### src/rtl/demux_sched_pkg.sv
// Shared types and helpers for the demux sequencing controller.
package demux_sched_pkg;

    localparam int NUM_DST = 4;

    typedef enum logic [1:0] {
        IDLE  = 2'd0,
        RUN   = 2'd1,
        DRAIN = 2'd2,
        DONE  = 2'd3
    } state_e;

    function automatic logic [NUM_DST-1:0] onehot(input logic [1:0] idx);
        logic [NUM_DST-1:0] r;
        r      = '0;
        r[idx] = 1'b1;
        return r;
    endfunction

endpackage

### src/rtl/demux_sched_rr_next_dst.sv
// Round-robin destination search: next set mask bit strictly after cur, wrapping 3->0.
module rr_next_dst
    import demux_sched_pkg::*;
(
    input  logic [NUM_DST-1:0] mask,
    input  logic [1:0]         cur,
    output logic [1:0]         nxt
);

    logic [1:0] cand;
    logic       found;

    // Offset NUM_DST wraps back onto cur itself, so a single-bit mask keeps its bit.
    always_comb begin
        nxt   = cur;
        found = 1'b0;
        cand  = cur;
        for (int i = 1; i <= NUM_DST; i++) begin
            cand = cur + 2'(i);
            if (!found && mask[cand]) begin
                nxt   = cand;
                found = 1'b1;
            end
        end
    end

endmodule

### src/rtl/demux_sched.sv
// Deals a valid/ready vector stream out to up to four demux destinations in bursts,
// one frame of frame_len vectors per start pulse.
//
//   state | meaning
//   IDLE  | waiting for start; config checked and latched on start
//   RUN   | accepting vectors into the holding register, rotating destinations
//   DRAIN | last vector accepted; waiting for the holding register to empty
//   DONE  | one-cycle done pulse, then back to IDLE
module demux_sched
    import demux_sched_pkg::*;
#(
    parameter int array_size = 9,
    parameter int data_size  = 16,
    parameter int burst_w    = 8,
    parameter int count_w    = 16
) (
    input  logic                            clk,
    input  logic                            reset,
    input  logic                            start,
    input  logic [burst_w-1:0]              burst_len,
    input  logic [count_w-1:0]              frame_len,
    input  logic [NUM_DST-1:0]              dst_mask,
    output logic                            busy,
    output logic                            done,
    output logic                            cfg_err,
    input  logic                            in_valid,
    output logic                            in_ready,
    input  logic [data_size*array_size-1:0] in_data,
    output logic [data_size*array_size-1:0] out_data,
    output logic [NUM_DST-1:0]              sel,
    output logic [NUM_DST-1:0]              out_valid,
    input  logic [NUM_DST-1:0]              out_ready
);

    localparam int VEC_W = data_size * array_size;

    state_e               state_q, state_d;
    logic [1:0]           cur_q, cur_d;
    logic [burst_w-1:0]   burst_cnt_q, burst_cnt_d;
    logic [count_w-1:0]   frame_cnt_q, frame_cnt_d;
    logic [burst_w-1:0]   burst_len_q, burst_len_d;
    logic [count_w-1:0]   frame_len_q, frame_len_d;
    logic [NUM_DST-1:0]   mask_q, mask_d;
    logic                 hold_q, hold_d;
    logic [NUM_DST-1:0]   sel_q, sel_d;
    logic [VEC_W-1:0]     out_data_q, out_data_d;
    logic                 busy_q, busy_d;
    logic                 done_q, done_d;
    logic                 cfg_err_q, cfg_err_d;

    logic                 cfg_bad;
    logic                 drain;
    logic                 accept;
    logic                 in_ready_c;
    logic [burst_w-1:0]   burst_last;
    logic [count_w-1:0]   frame_last;
    logic [NUM_DST-1:0]   rr_mask;
    logic [1:0]           rr_cur;
    logic [1:0]           rr_nxt;

    // In IDLE, searching after index 3 yields the lowest set bit of the incoming mask.
    assign rr_mask = (state_q == IDLE) ? dst_mask : mask_q;
    assign rr_cur  = (state_q == IDLE) ? 2'd3 : cur_q;

    rr_next_dst u_rr_next_dst (
        .mask (rr_mask),
        .cur  (rr_cur),
        .nxt  (rr_nxt)
    );

    assign cfg_bad    = (dst_mask == '0) || (burst_len == '0) || (frame_len == '0);
    assign burst_last = burst_len_q - burst_w'(1);
    assign frame_last = frame_len_q - count_w'(1);
    assign drain      = hold_q && ((out_ready & sel_q) != '0);
    assign in_ready_c = (state_q == RUN) && (!hold_q || drain);
    assign accept     = in_valid && in_ready_c;

    always_comb begin
        state_d     = state_q;
        cur_d       = cur_q;
        burst_cnt_d = burst_cnt_q;
        frame_cnt_d = frame_cnt_q;
        burst_len_d = burst_len_q;
        frame_len_d = frame_len_q;
        mask_d      = mask_q;
        hold_d      = hold_q;
        sel_d       = sel_q;
        out_data_d  = out_data_q;
        cfg_err_d   = 1'b0;

        // An accept overrides a same-cycle drain so the register refills without a bubble.
        if (accept) begin
            out_data_d = in_data;
            sel_d      = onehot(cur_q);
            hold_d     = 1'b1;
        end else if (drain) begin
            hold_d = 1'b0;
            sel_d  = '0;
        end

        case (state_q)
            IDLE: begin
                if (start) begin
                    if (cfg_bad) begin
                        cfg_err_d = 1'b1;
                    end else begin
                        burst_len_d = burst_len;
                        frame_len_d = frame_len;
                        mask_d      = dst_mask;
                        cur_d       = rr_nxt;
                        burst_cnt_d = '0;
                        frame_cnt_d = '0;
                        state_d     = RUN;
                    end
                end
            end
            RUN: begin
                if (accept) begin
                    if (burst_cnt_q == burst_last) begin
                        burst_cnt_d = '0;
                        cur_d       = rr_nxt;
                    end else begin
                        burst_cnt_d = burst_cnt_q + burst_w'(1);
                    end
                    if (frame_cnt_q == frame_last) begin
                        state_d = DRAIN;
                    end else begin
                        frame_cnt_d = frame_cnt_q + count_w'(1);
                    end
                end
            end
            DRAIN: begin
                if (!hold_q || drain) begin
                    state_d = DONE;
                end
            end
            DONE: begin
                state_d = IDLE;
            end
            default: begin
                state_d = IDLE;
            end
        endcase

        busy_d = (state_d == RUN) || (state_d == DRAIN);
        done_d = (state_d == DONE);
    end

    always_ff @(posedge clk) begin
        if (reset) begin
            state_q     <= IDLE;
            cur_q       <= '0;
            burst_cnt_q <= '0;
            frame_cnt_q <= '0;
            burst_len_q <= '0;
            frame_len_q <= '0;
            mask_q      <= '0;
            hold_q      <= 1'b0;
            sel_q       <= '0;
            out_data_q  <= '0;
            busy_q      <= 1'b0;
            done_q      <= 1'b0;
            cfg_err_q   <= 1'b0;
        end else begin
            state_q     <= state_d;
            cur_q       <= cur_d;
            burst_cnt_q <= burst_cnt_d;
            frame_cnt_q <= frame_cnt_d;
            burst_len_q <= burst_len_d;
            frame_len_q <= frame_len_d;
            mask_q      <= mask_d;
            hold_q      <= hold_d;
            sel_q       <= sel_d;
            out_data_q  <= out_data_d;
            busy_q      <= busy_d;
            done_q      <= done_d;
            cfg_err_q   <= cfg_err_d;
        end
    end

    assign busy      = busy_q;
    assign done      = done_q;
    assign cfg_err   = cfg_err_q;
    assign in_ready  = in_ready_c;
    assign out_data  = out_data_q;
    assign sel       = sel_q;
    assign out_valid = hold_q ? sel_q : '0;

endmodule

### config.mk
export PLATFORM = ihp-sg13g2
export DESIGN_NAME = demux_sched
export DESIGN_NICKNAME = d
export VERILOG_FILES = /design/src/rtl/demux_sched_pkg.sv /design/src/rtl/demux_sched_rr_next_dst.sv /design/src/rtl/demux_sched.sv
export SDC_FILE = /design/constraint.sdc
export NUM_CORES = 1
export LEC_CHECK = 0
export BUFFER_PORTS_ARGS = -buffer_cell sg13g2_buf_2
export CORE_AREA = 30 30 228 231
export DETAILED_ROUTE_END_ITERATION = 6
export DIE_AREA = 0 0 258 261
export HOLD_SLACK_MARGIN = 0.06
export PLACE_DENSITY = 0.77
export SYNTH_ARGS = -nofsm -noshare
export SYNTH_HDL_FRONTEND = slang
export SYNTH_HIERARCHICAL = 1
export SYNTH_SLANG_ARGS = --single-unit
### constraint.sdc
create_clock -name clk -period 1.8 [get_ports clk]
set_input_delay 0.54 -clock clk [delete_from_list [all_inputs] [get_ports clk]]
set_output_delay 0.54 -clock clk [all_outputs]
set_load 0.01 [all_outputs]
Word level (Yosys, flattened, before mapping)
Cells that the tools add are included.
{"block": "totals", "inputBits": 180, "reg_bits": 208, "out_inout_bits": 156}
{"block": "op_classes", "add_sub_neg": 7, "n_reduce_logical": 27, "n_eq_ne": 13, "n_mux": 46, "magnitude_cmp": 6, "n_bitwise": 4}
{"op": "two-way mux 16 bit", "count": 4}
{"op": "two-way mux 8 bit", "count": 4}
{"op": "case mux 16 bit (2 select lines)", "count": 1}
{"op": "two-way mux 2 bit", "count": 14}
{"op": "adder 16 x 1 -> 16 bit, second input constant", "count": 1}
{"op": "equality test 16 bit", "count": 1}
{"op": "zero test 16 bit", "count": 1}
{"op": "two-way mux 4 bit", "count": 4}
{"op": "case mux 8 bit (2 select lines)", "count": 1}
{"op": "subtractor 16 x 1 -> 16 bit, second input constant", "count": 1}
{"op": "less-than comparator 2 x 3 -> 1 bit, second input constant", "count": 5}
{"op": "two-way mux 1 bit", "count": 11}
{"op": "AND reduction 5 bit", "count": 2}
{"op": "adder 8 x 1 -> 8 bit, second input constant", "count": 1}
{"op": "binary-select mux 1 bit (select 2 bit)", "count": 4}
{"op": "equality test 2 bit, second input constant", "count": 4}
{"op": "equality test 8 bit", "count": 1}
{"op": "zero test 8 bit", "count": 1}
{"op": "!= test 2 bit, second input constant", "count": 4}
{"op": "case mux 2 bit (4 select lines)", "count": 1}
{"op": "subtractor 8 x 1 -> 8 bit, second input constant", "count": 1}
{"op": "logical AND 1 bit", "count": 7}
{"op": "adder 2 bit, second input constant", "count": 2}
{"op": "AND 4 bit", "count": 1}
{"op": "16 further kinds", "count": 26}

Longest topological paths before layout
Gate-level depths: netlist of the first run.
{"block": "logic_depth", "word_depth": 18, "depth_mapped": 11, "mapped_depth_nobuf": 8}

Cells and area by module
Netlist of the first run, hierarchy kept.
{"module": "demux_sched", "area_per_inst_um2": 18317.8, "cells_per_inst": 1093, "seq_area_each_um2": 10189.7, "n_inst": 1}
{"module": "rr_next_dst", "area_per_inst_um2": 137.9, "cells_per_inst": 14, "seq_area_each_um2": 0.0, "n_inst": 1}

Worst setup path after synthesis of the first run
Ideal clock, no wire load.
{"block": "synth_timing", "path_type": "input -> register", "from": "input port frame_len[15]", "to": "register frame_cnt_q[4]", "path_buffers": 3, "setup_slack_ps": 68, "stages": 10, "setup_time_ps": 126, "arrival_ps": 1606, "path_cell_list": "nor4_1 > nand4_1 > nand4_1 > buf_1 > and2_1 > buf_1 > buf_1 > nor4_1 > a22oi_1 > a21oi_1"}
{"block": "synth_via", "elab_chain_cells": 4}
{"element": "start, declared", "line_no": "demux_sched.sv:21", "text": "input logic [count_w-1:0] frame_len,"}
{"element": "zero test 16 bit", "line_no": "demux_sched.sv:71", "text": "assign cfg_bad = (dst_mask == '0) || (burst_len == '0) || (frame_len == '0);"}
{"element": "logical OR 1 bit", "line_no": "demux_sched.sv:71"}
{"element": "!= test 2 bit (no source line)"}
{"element": "AND reduction 5 bit (no source line)"}
{"element": "end signal, assigned", "line_no": "demux_sched.sv:168", "text": "frame_cnt_q <= frame_cnt_d;"}
{"element": "end, declared", "line_no": "demux_sched.sv:40", "text": "logic [count_w-1:0] frame_cnt_q, frame_cnt_d;"}
Every way passes these cells.
A chain may end at the register's enable or synchronous reset.

Final worst setup path of the first run
{"block": "layout_timing", "from": "register frame_len_q[9]", "to": "register frame_cnt_q[15]"}
{"block": "layout_via", "elab_chain_cells": 4}
{"element": "start, declared", "line_no": "demux_sched.sv:42", "text": "logic [count_w-1:0] frame_len_q, frame_len_d;"}
{"element": "start signal, assigned", "line_no": "demux_sched.sv:170", "text": "frame_len_q <= frame_len_d;"}
{"element": "subtractor 16 x 1 -> 16 bit", "line_no": "demux_sched.sv:73", "text": "assign frame_last = frame_len_q - count_w'(1);"}
{"element": "equality test 16 bit", "line_no": "demux_sched.sv:125", "text": "if (frame_cnt_q == frame_last) begin"}
{"element": "!= test 2 bit (no source line)"}
{"element": "AND reduction 5 bit (no source line)"}
Every way passes these cells.

==> results.cfg, run 1 <==
[clocking]
hold_buffers = 0
cts_tree = built
clock_sinks = 208
htree_levels = 2
clk_pin_slew_ns = 0.03
ctsRootBufferMaster = buf_8
clockBufferDepth = 3
insertion_delay_ns = 0.30
numCtsBuffers = 31

[final_layout]
design_area_sq_um = 25200
areaGrowthSynthToFinish_pct = 36.8
nNetsFinal = 1950
diodes = 0
drive_gt1_frac = 0.244
fin_util = 0.637
fin_cells = 1770
num-fill-cells = 1955

[placement]
gp_congestion = 0.633
dp.cells = 1725
numPortBuffers = 335
place_area_sq_um = 23700
post-dp-hpwl_microns = 40100

[sta]
drv_fanout = 0
fmax_ghz = 0.579
slew_viol_final = 0
skew_ns = 0.0111
maxSlewHeadroom = 0.861
final_min_period_over_clock_period = 0.959
fin_crit_ns = 1.73
hold_viol_final = 0
worstMarginPinSlew_ns = 0.348
setup_viol = 0

[yosys]
syn_inst = 1107
ys_ff_latch = 208
postSynthAreaPerCell_sq_um = 16.7
synth_ff_type = dfrbpq_1
synthMostInstantiatedCell = nand2_1
synth_top_area_frac = 0.552
synth_warnings = 4
ys_top_cells_by_area = dfrbpq_1 (55%), nand2_1 (12%), a21oi_1 (8.0%), mux2_1 (3.8%), buf_1 (2.8%)
syn_area_sq_um = 18500
synth_common_cells = nand2_1 (311), dfrbpq_1 (208), a21oi_1 (163), buf_1 (72), and2_1 (42)
yosys.cell_types.count = 40
synth.yosys.seq_area_share = 0.552
yosysTopAreaCell = dfrbpq_1

[setup_path]
path_max_fanout = 7
worstPathRequired_ns = 1.97
crit_family = simple AND/OR/NAND/NOR gates
path_cells = nor4_2, buf_1, buf_2, nand3_1, a21oi_2, nor3_1, nor3_2, buf_1, or2_2, nand4_1, o21ai_1
critPathBufInv = 3
crit_slowest_cell = nor4_2
cp-end-kind = register
cpMostUsedCell = buf_1
cp-start-kind = register
critPathKind = reg2reg
slowest_delay_ns = 0.20
crit_arrival_ns = 1.89

[pwr]
switchingPower_mw = 1.98
p_clk_frac = 0.329
p_leak_nw = 1060
swShare = 0.173
power_mw = 11.5
comb_power_share = 0.097
ir_drop_v = 0.0199
internal_power_mw = 9.50
powerDensity_nw_per_um2 = 455
seqPwrFrac = 0.575

[drt]
via_count = 9364
ant_nets = 0
vias_per_cell = 5.29
wl_metal2_microns = 25400
wl_per_cell_microns = 27.0
drt-pass1-iter-count = 4
wirelength_microns = 47700
drt_iter0_drc = 506
metal3_length_microns = 21200
wl_metal4_microns = 1180
route.detailed.drc = 0

[floorplan]
coreArea_sq_um = 39600
nWellTaps = 0
row_count = 53
die_w_microns = 258
io_pins = 336
die_area_sq_um = 67300
initial_core_util = 0.466
die_h_microns = 261

[run_status]
run_status = finished, final reports clean

[global_routing]
grt_max_degree = 9
antenna_found_initial = 0
grt_overflow = 0
gr-usage-all-layers = 0.0888
grt_pass1_wl_microns = 68600
grt_pass1_vias = 9368

[hold_path]
worst_hold_path_type = reg2reg

[run]
maxCapViolations = 0
## power groups by stage
stage	Sequential [mW]	Combinational, mW	Clock, mW
2_1_floorplan	6.66	0.555	0
3_3_place_gp	6.64	1.04	0
3_5_place_dp	6.65	1.07	0
4_1_cts	6.60	1.07	3.81
5_1_grt	6.61	1.21	3.96
6_report	6.60	1.11	3.77
## per-layer routing
layer   up-vias  GRT usage  part of all wire
Metal1     4986          -                 -
Metal2     4203      0.220              0.53
Metal3      175      0.142              0.44
Metal4        0    0.00114             0.025
Metal5        -          0                 0
## stage by stage
step	TNS (ns)	setup slack [ns]	hold slack [ns]
after floorplan	0	0.0683	0.288
after global placement	-6.94	-0.159	0.284
after detailed placement	-7.74	-0.127	0.287
after CTS	0	0.00965	0.295
after global routing	-0.0636	-0.0260	0.308
final	0	0.0736	0.295
## worst min-delay path, stage by stage (launching register included)
cell	delay, ns
dfrbpq_1	0.17
nand2_1	0.03
a21oi_1	0.05
## final timing paths
check                                     from               to  slack [ns]  cells after the start
worst max-delay path            frame_len_q[9]  frame_cnt_q[15]        0.07                     11
worst min-delay path              out_data[89]     out_data[89]        0.29                      2
worst max register to register  frame_len_q[9]  frame_cnt_q[15]        0.07                     11
worst min register to register    out_data[89]     out_data[89]        0.29                      2
## sequential cells by signal (all words and copies together), names as in the netlist
| name | count |
|---|---|
| burst_cnt_q | 8 |
| burst_len_q | 8 |
| busy | 1 |
| cfg_err | 1 |
| cur_q | 2 |
| done | 1 |
| frame_cnt_q | 16 |
| frame_len_q | 16 |
| hold_q | 1 |
| mask_q | 4 |
| out_data | 144 |
| sel | 4 |
| state_q | 2 |
## placed cells by master (no fill, tap or decap), types with 12 or more instances in the layout
master	n
inv_1	15
nand2_1	310
nand4_1	14
nor2_1	31
xor2_1	16
dfrbpq_1	205
nor2b_1	14
buf_1	133
and2_1	42
buf_8	22
a21oi_1	163
tiehi	208
nor3_1	13
buf_16	28
nand2b_1	12
mux2_1	39
nand3_1	23
o21ai_1	34
buf_2	353
nor4_1	14
## area by class of cell
class,count,area [sq um],share of cell area
repair buffers,510,4670,0.185
multi-input cells,795,7390,0.293
tie cells,208,1510,0.0598
flip-flops and latches,208,10200,0.404
clock buffers,33,1390,0.0550
inverters,16,88.9,0.00352
## what timing repair did
action	4_1_cts	5_1_grt
resized for setup	0	9
setup buffers	0	13
setup endpoints to repair	0	19
## kinds of logic (layout without fill, tap and decap cells)
family,Yosys count,after routing,synth area share
and+or+nand+nor,514,514,0.230
buffers and inverters,103,559,0.0487
DFF,208,208,0.552
muxes,40,40,0.0394
xor gates and xnor gates,26,26,0.0204
other,1,208,0.000393
AOI/OAI and AO/OA,215,215,0.109
Note: power is estimated with default switching activity, not from simulation.
==> inputs of run 2 (changes only) <==
--- a/config.mk
+++ b/config.mk
@@ -10,7 +10,7 @@
 export DETAILED_ROUTE_END_ITERATION = 6
 export DIE_AREA = 0 0 258 261
 export HOLD_SLACK_MARGIN = 0.06
-export PLACE_DENSITY = 0.77
+export PLACE_DENSITY = 0.87
 export SYNTH_ARGS = -nofsm -noshare
 export SYNTH_HDL_FRONTEND = slang
 export SYNTH_HIERARCHICAL = 1
==> run 2 against run 1 <==
- critical path depth fell by 4
- flip-flop and latch count did not move
- fmax down 3.4%
- core utilization rose by 0.33 points
- combinational power is 4% higher
- total power is 0.55% higher
- critical path type is now in2out
- largest power group unchanged
- highest routed layer is now Metal5
==> results.cfg, run 2 (same netlist as run 1, synthesis figures left out) <==
[setup_path]
worstPathRequired_ns = 1.26
cp-start-kind = input pin
rrSetupSlack_ns = 0.10
setup.worst_path.end = in_ready
crit_arrival_ns = 1.25
critPathBufInv = 4
r2r_cells = 12
r2r-start = frame_len_q[3]
crit_slowest_cell = nand3_1
startpoint = out_ready[0]
slowest_delay_ns = 0.19
crit_family = buffers and inverters
cp_num_cells = 7
path_max_fanout = 2
critPathKind = in2out
worst_r2r_endpoint = frame_cnt_q[2]
path_cells = buf_2, a22oi_1, nand3_1, inv_1, nor2_2, buf_4, buf_8
cp-end-kind = primary output

[hold_path]
worst_hold_path_type = reg2reg

[sta]
skew_ns = 0.00890
rsz0062_at_grt = yes
drv_fanout = 0
fin_crit_ns = 1.79
slew_viol_final = 0
setup_viol = 0
setup_slack_ns = 0.0132
worstMarginPinSlew_ns = 0.393
whs_ns = 0.295
final_min_period_over_clock_period = 0.993
hold_viol_final = 0
maxSlewHeadroom = 0.843
fmax_ghz = 0.560

[drt]
topRoutingLayerUsed = Metal5
via_count = 9753
metal3_length_microns = 21800
wirelength_microns = 50800
ant_nets = 0
wl_metal2_microns = 27100
route.detailed.drc = 0
drt-pass1-iter-count = 5
wl_metal4_microns = 1840
vias_per_cell = 5.51
drt_iter0_drc = 760
wl_per_cell_microns = 28.7

[floorplan]
io_pins = 336
row_count = 53
nWellTaps = 0
coreArea_sq_um = 39600
die_w_microns = 258
die_h_microns = 261
die_area_sq_um = 67300
initial_core_util = 0.466

[placement]
place_ws_ns = -0.286
dp.cells = 1732
post-dp-hpwl_microns = 42400
gp_congestion = 0.618
numPortBuffers = 335

[global_routing]
gr-usage-all-layers = 0.0952
grt_pass1_vias = 9643
grt_overflow = 0
antenna_found_initial = 0
grt_max_degree = 9
grt_pass1_wl_microns = 73700

[pwr]
powerDensity_nw_per_um2 = 455
p_leak_nw = 1070
power_mw = 11.5
ir_drop_v = 0.00866

[final_layout]
fin_cells = 1771
areaGrowthSynthToFinish_pct = 37.5
drive_gt1_frac = 0.255
fin_util = 0.640
nNetsFinal = 1951
largest_reg_flops = 144
layout_commonest_cell = buf_2
final_cell_mix = buf_2 (370), nand2_1 (310), dfrbpq_1 (208), tiehi (208), a21oi_1 (163)
diodes = 0

[clocking]
htree_levels = 2
cts_tree = built
insertion_delay_ns = 0.31
clockBufferDepth = 3
clk_pin_slew_ns = 0.03
ctsRootBufferMaster = buf_8
numCtsBuffers = 31
clock_sinks = 208

[run]
maxCapViolations = 0

[run_status]
run_status = finished, final reports clean
## run 2: cell count changes in the layout (fill, tap and decap cells not counted), sizes merged
cell,change
buf,+1
## run 2: layer usage
| layer | vias to the layer above | GRT usage |
|---|---|---|
| Metal1 | 4984 | - |
| Metal4 | 5 | 0.00190 |
| Metal2 | 4444 | 0.244 |
| Metal5 | - | 0 |
| Metal3 | 320 | 0.144 |
## run 2: report_power, final
group | internal, mW | switching, mW
registers | 6.52 | 0.0832
logic | 0.548 | 0.603
clock network | 2.45 | 1.34
total | 9.51 | 2.03
## run 2: worst min-delay path by stage
stage	from	endpoint	slack, ns	depth (start not counted)
2_1_floorplan	frame_cnt_q[5]	frame_cnt_q[5]	0.29	1
3_3_place_gp	out_data[70]	out_data[70]	0.28	2
3_5_place_dp	out_data[86]	out_data[86]	0.29	2
4_1_cts	out_data[52]	out_data[52]	0.29	2
5_1_grt	out_data[52]	out_data[52]	0.30	2
6_report	out_data[61]	out_data[61]	0.30	2
## run 2: timing repair
| action | 4_1_cts | 5_1_grt |
|---|---|---|
| hold buffers | 0 | 0 |
| setup buffers | 1 | 5 |
| pin swaps | 2 | 7 |
| endpoints found under the setup margin | 1 | 27 |
| gates resized for setup | 0 | 11 |
## run 2: metrics by stage
stage | TNS (ns) | instance area, sq um
4_1_cts | 0 | 25300
3_5_place_dp | -11.52 | 23900
3_3_place_gp | -3.46 | 23900
6_report | 0 | 25400
5_1_grt | -0.143 | 25400
2_1_floorplan | 0 | 20000
## run 2: cell type report
class | instances | area, sq um
tie | 208 | 1510
timing repair buffer | 511 | 4810
inverter | 16 | 88.9
sequential | 208 | 10200
fill | 1918 | 14300
multi-input combinational | 795 | 7390
clock buffer | 33 | 1390
## run 2: tightest hold or removal path: stages (launching register included)
cell and delay [ns]:
dfrbpq_1 0.17, nand2_1 0.03, a21oi_1 0.05
==> inputs of run 3 (changes only) <==
--- a/config.mk
+++ b/config.mk
@@ -6,11 +6,11 @@
 export NUM_CORES = 1
 export LEC_CHECK = 0
 export BUFFER_PORTS_ARGS = -buffer_cell sg13g2_buf_2
-export CORE_AREA = 30 30 228 231
+export CORE_AREA = 30 30 246 249
 export DETAILED_ROUTE_END_ITERATION = 6
-export DIE_AREA = 0 0 258 261
+export DIE_AREA = 0 0 276 279
 export HOLD_SLACK_MARGIN = 0.06
-export PLACE_DENSITY = 0.87
+export PLACE_DENSITY = 0.76
 export SYNTH_ARGS = -nofsm -noshare
 export SYNTH_HDL_FRONTEND = slang
 export SYNTH_HIERARCHICAL = 1
==> run 3 against run 2 <==
- cell area is 0.60% higher
- highest routed layer is now Metal4
- critical endpoint is now frame_cnt_q[8]
- die area is 14% higher
- first-iteration DRC count is 21% lower
==> results.cfg, run 3 (same netlist as run 1, synthesis figures left out) <==
[setup_path]
cp-end-kind = register
startpoint = frame_len_q[2]
worstPathRequired_ns = 1.98
slowest_delay_ns = 0.21
crit_slowest_cell = nor4_2
cp-start-kind = register
critPathKind = reg2reg
r2r-start = frame_len_q[2]
path_cells = nor3_2, buf_1, nand3_1, mux2_1, nor4_2, buf_1, nand4_1, buf_4, nor3_2, buf_8, o21ai_1, o21ai_1
path_max_fanout = 7
crit_arrival_ns = 1.95

[placement]
place_ws_ns = -0.175
dp.cells = 1743
gp_congestion = 0.633
numPortBuffers = 335
post-dp-hpwl_microns = 42400

[final_layout]
final_cell_mix = buf_2 (372), nand2_1 (311), tiehi (208)
diodes = 0
drive_gt1_frac = 0.253
areaGrowthSynthToFinish_pct = 38.3
layout_commonest_cell = buf_2
fin_cells = 1791
largest_reg_flops = 144
nNetsFinal = 1971

[clocking]
ctsRootBufferMaster = buf_8
numCtsBuffers = 31
clockBufferDepth = 3
insertion_delay_ns = 0.31
htree_levels = 2
clock_sinks = 208
clk_pin_slew_ns = 0.03
cts_tree = built

[sta]
fin_crit_ns = 1.77
whs_ns = 0.293
worstMarginPinSlew_ns = 0.363
slew_viol_final = 0
fmax_ghz = 0.565
hold_viol_final = 0
fin_setup_tns_ns = 0
maxSlewHeadroom = 0.855
drv_fanout = 0
skew_ns = 0.0131
setup_viol = 0
rsz0062_at_grt = yes
setup_slack_ns = 0.0291
final_min_period_over_clock_period = 0.984

[pwr]
comb_power_share = 0.099
swShare = 0.175
powerDensity_nw_per_um2 = 452
ir_drop_v = 0.0119
seqPwrFrac = 0.572
p_clk_frac = 0.329
p_leak_nw = 1460
switchingPower_mw = 2.02
internal_power_mw = 9.52

[floorplan]
die_w_microns = 276
row_count = 57
nWellTaps = 0
die_h_microns = 279
initial_core_util = 0.397
die_area_sq_um = 77000
coreArea_sq_um = 46400
io_pins = 336

[run_status]
run_status = finished, final reports clean

[hold_path]
worst_hold_path_type = reg2reg
worstHoldStart = out_data[85]

[global_routing]
grt_overflow = 0
gr-usage-all-layers = 0.0837
grt_max_degree = 9
grt_pass1_vias = 9568
antenna_found_initial = 0
grt_pass1_wl_microns = 73400

[drt]
via_count = 9481
vias_per_cell = 5.29
drt_iter0_drc = 601
wirelength_microns = 50500
drt-pass1-iter-count = 4
ant_nets = 0
route.detailed.drc = 0
wl_per_cell_microns = 28.2

[run]
maxCapViolations = 0
run 3: power by group through the flow:
stage	logic, mW	registers (mW)	clock network (mW)
6_report	1.15	6.60	3.79
2_1_floorplan	0.555	6.66	0
5_1_grt	1.26	6.61	4.01
3_3_place_gp	1.07	6.64	0
4_1_cts	1.11	6.60	3.85
3_5_place_dp	1.10	6.65	0
run 3: metal layers:
metal	vias to the layer above	global-route usage	routed length [microns]	share of wire
Metal5	-	0	0	0
Metal4	0	0.00180	1360	0.027
Metal3	203	0.135	22700	0.45
Metal2	4250	0.206	26500	0.52
Metal1	5028	-	-	-
run 3: path summary, 6_finish.rpt:
kind | end | slack [ns] | cells past startpoint
max reg2reg | frame_cnt_q[8] | 0.03 | 12
min reg2reg | out_data[85] | 0.29 | 2
min | out_data[85] | 0.29 | 2
max | frame_cnt_q[8] | 0.03 | 12
run 3: area by class of cell:
class                      instances  area (sq um)
timing repair buffer             531          4950
tie                              208          1510
fill                            2589         20900
multi-input combinational        795          7390
sequential                       208         10200
inverter                          16          88.9
clock buffer                      33          1390
run 3: metrics by stage:
stage	instance area [sq um]	util	total power [mW]
3_3_place_gp	23900	0.516	7.71
6_report	25500	0.550	11.5
5_1_grt	25500	0.550	11.9
3_5_place_dp	23900	0.516	7.74
4_1_cts	25400	0.547	11.6
2_1_floorplan	20000	-	7.21
run 3: timing repair:
action / CTS / global route
cloned: 0 / 0
hold buffers: 0 / 0
setup buffers: 8 / 10
resized for setup: 1 / 19
setup endpoints to repair: 12 / 19
pin swaps: 3 / 26
run 3: worst max-delay path: cells and delay by family, from the launching register on:
kind | cells | cell delay, ns
compound gates | 2 | 0.17
buf+inv | 4 | 0.45
flops | 1 | 0.18
mux | 1 | 0.16
simple gates | 5 | 0.67
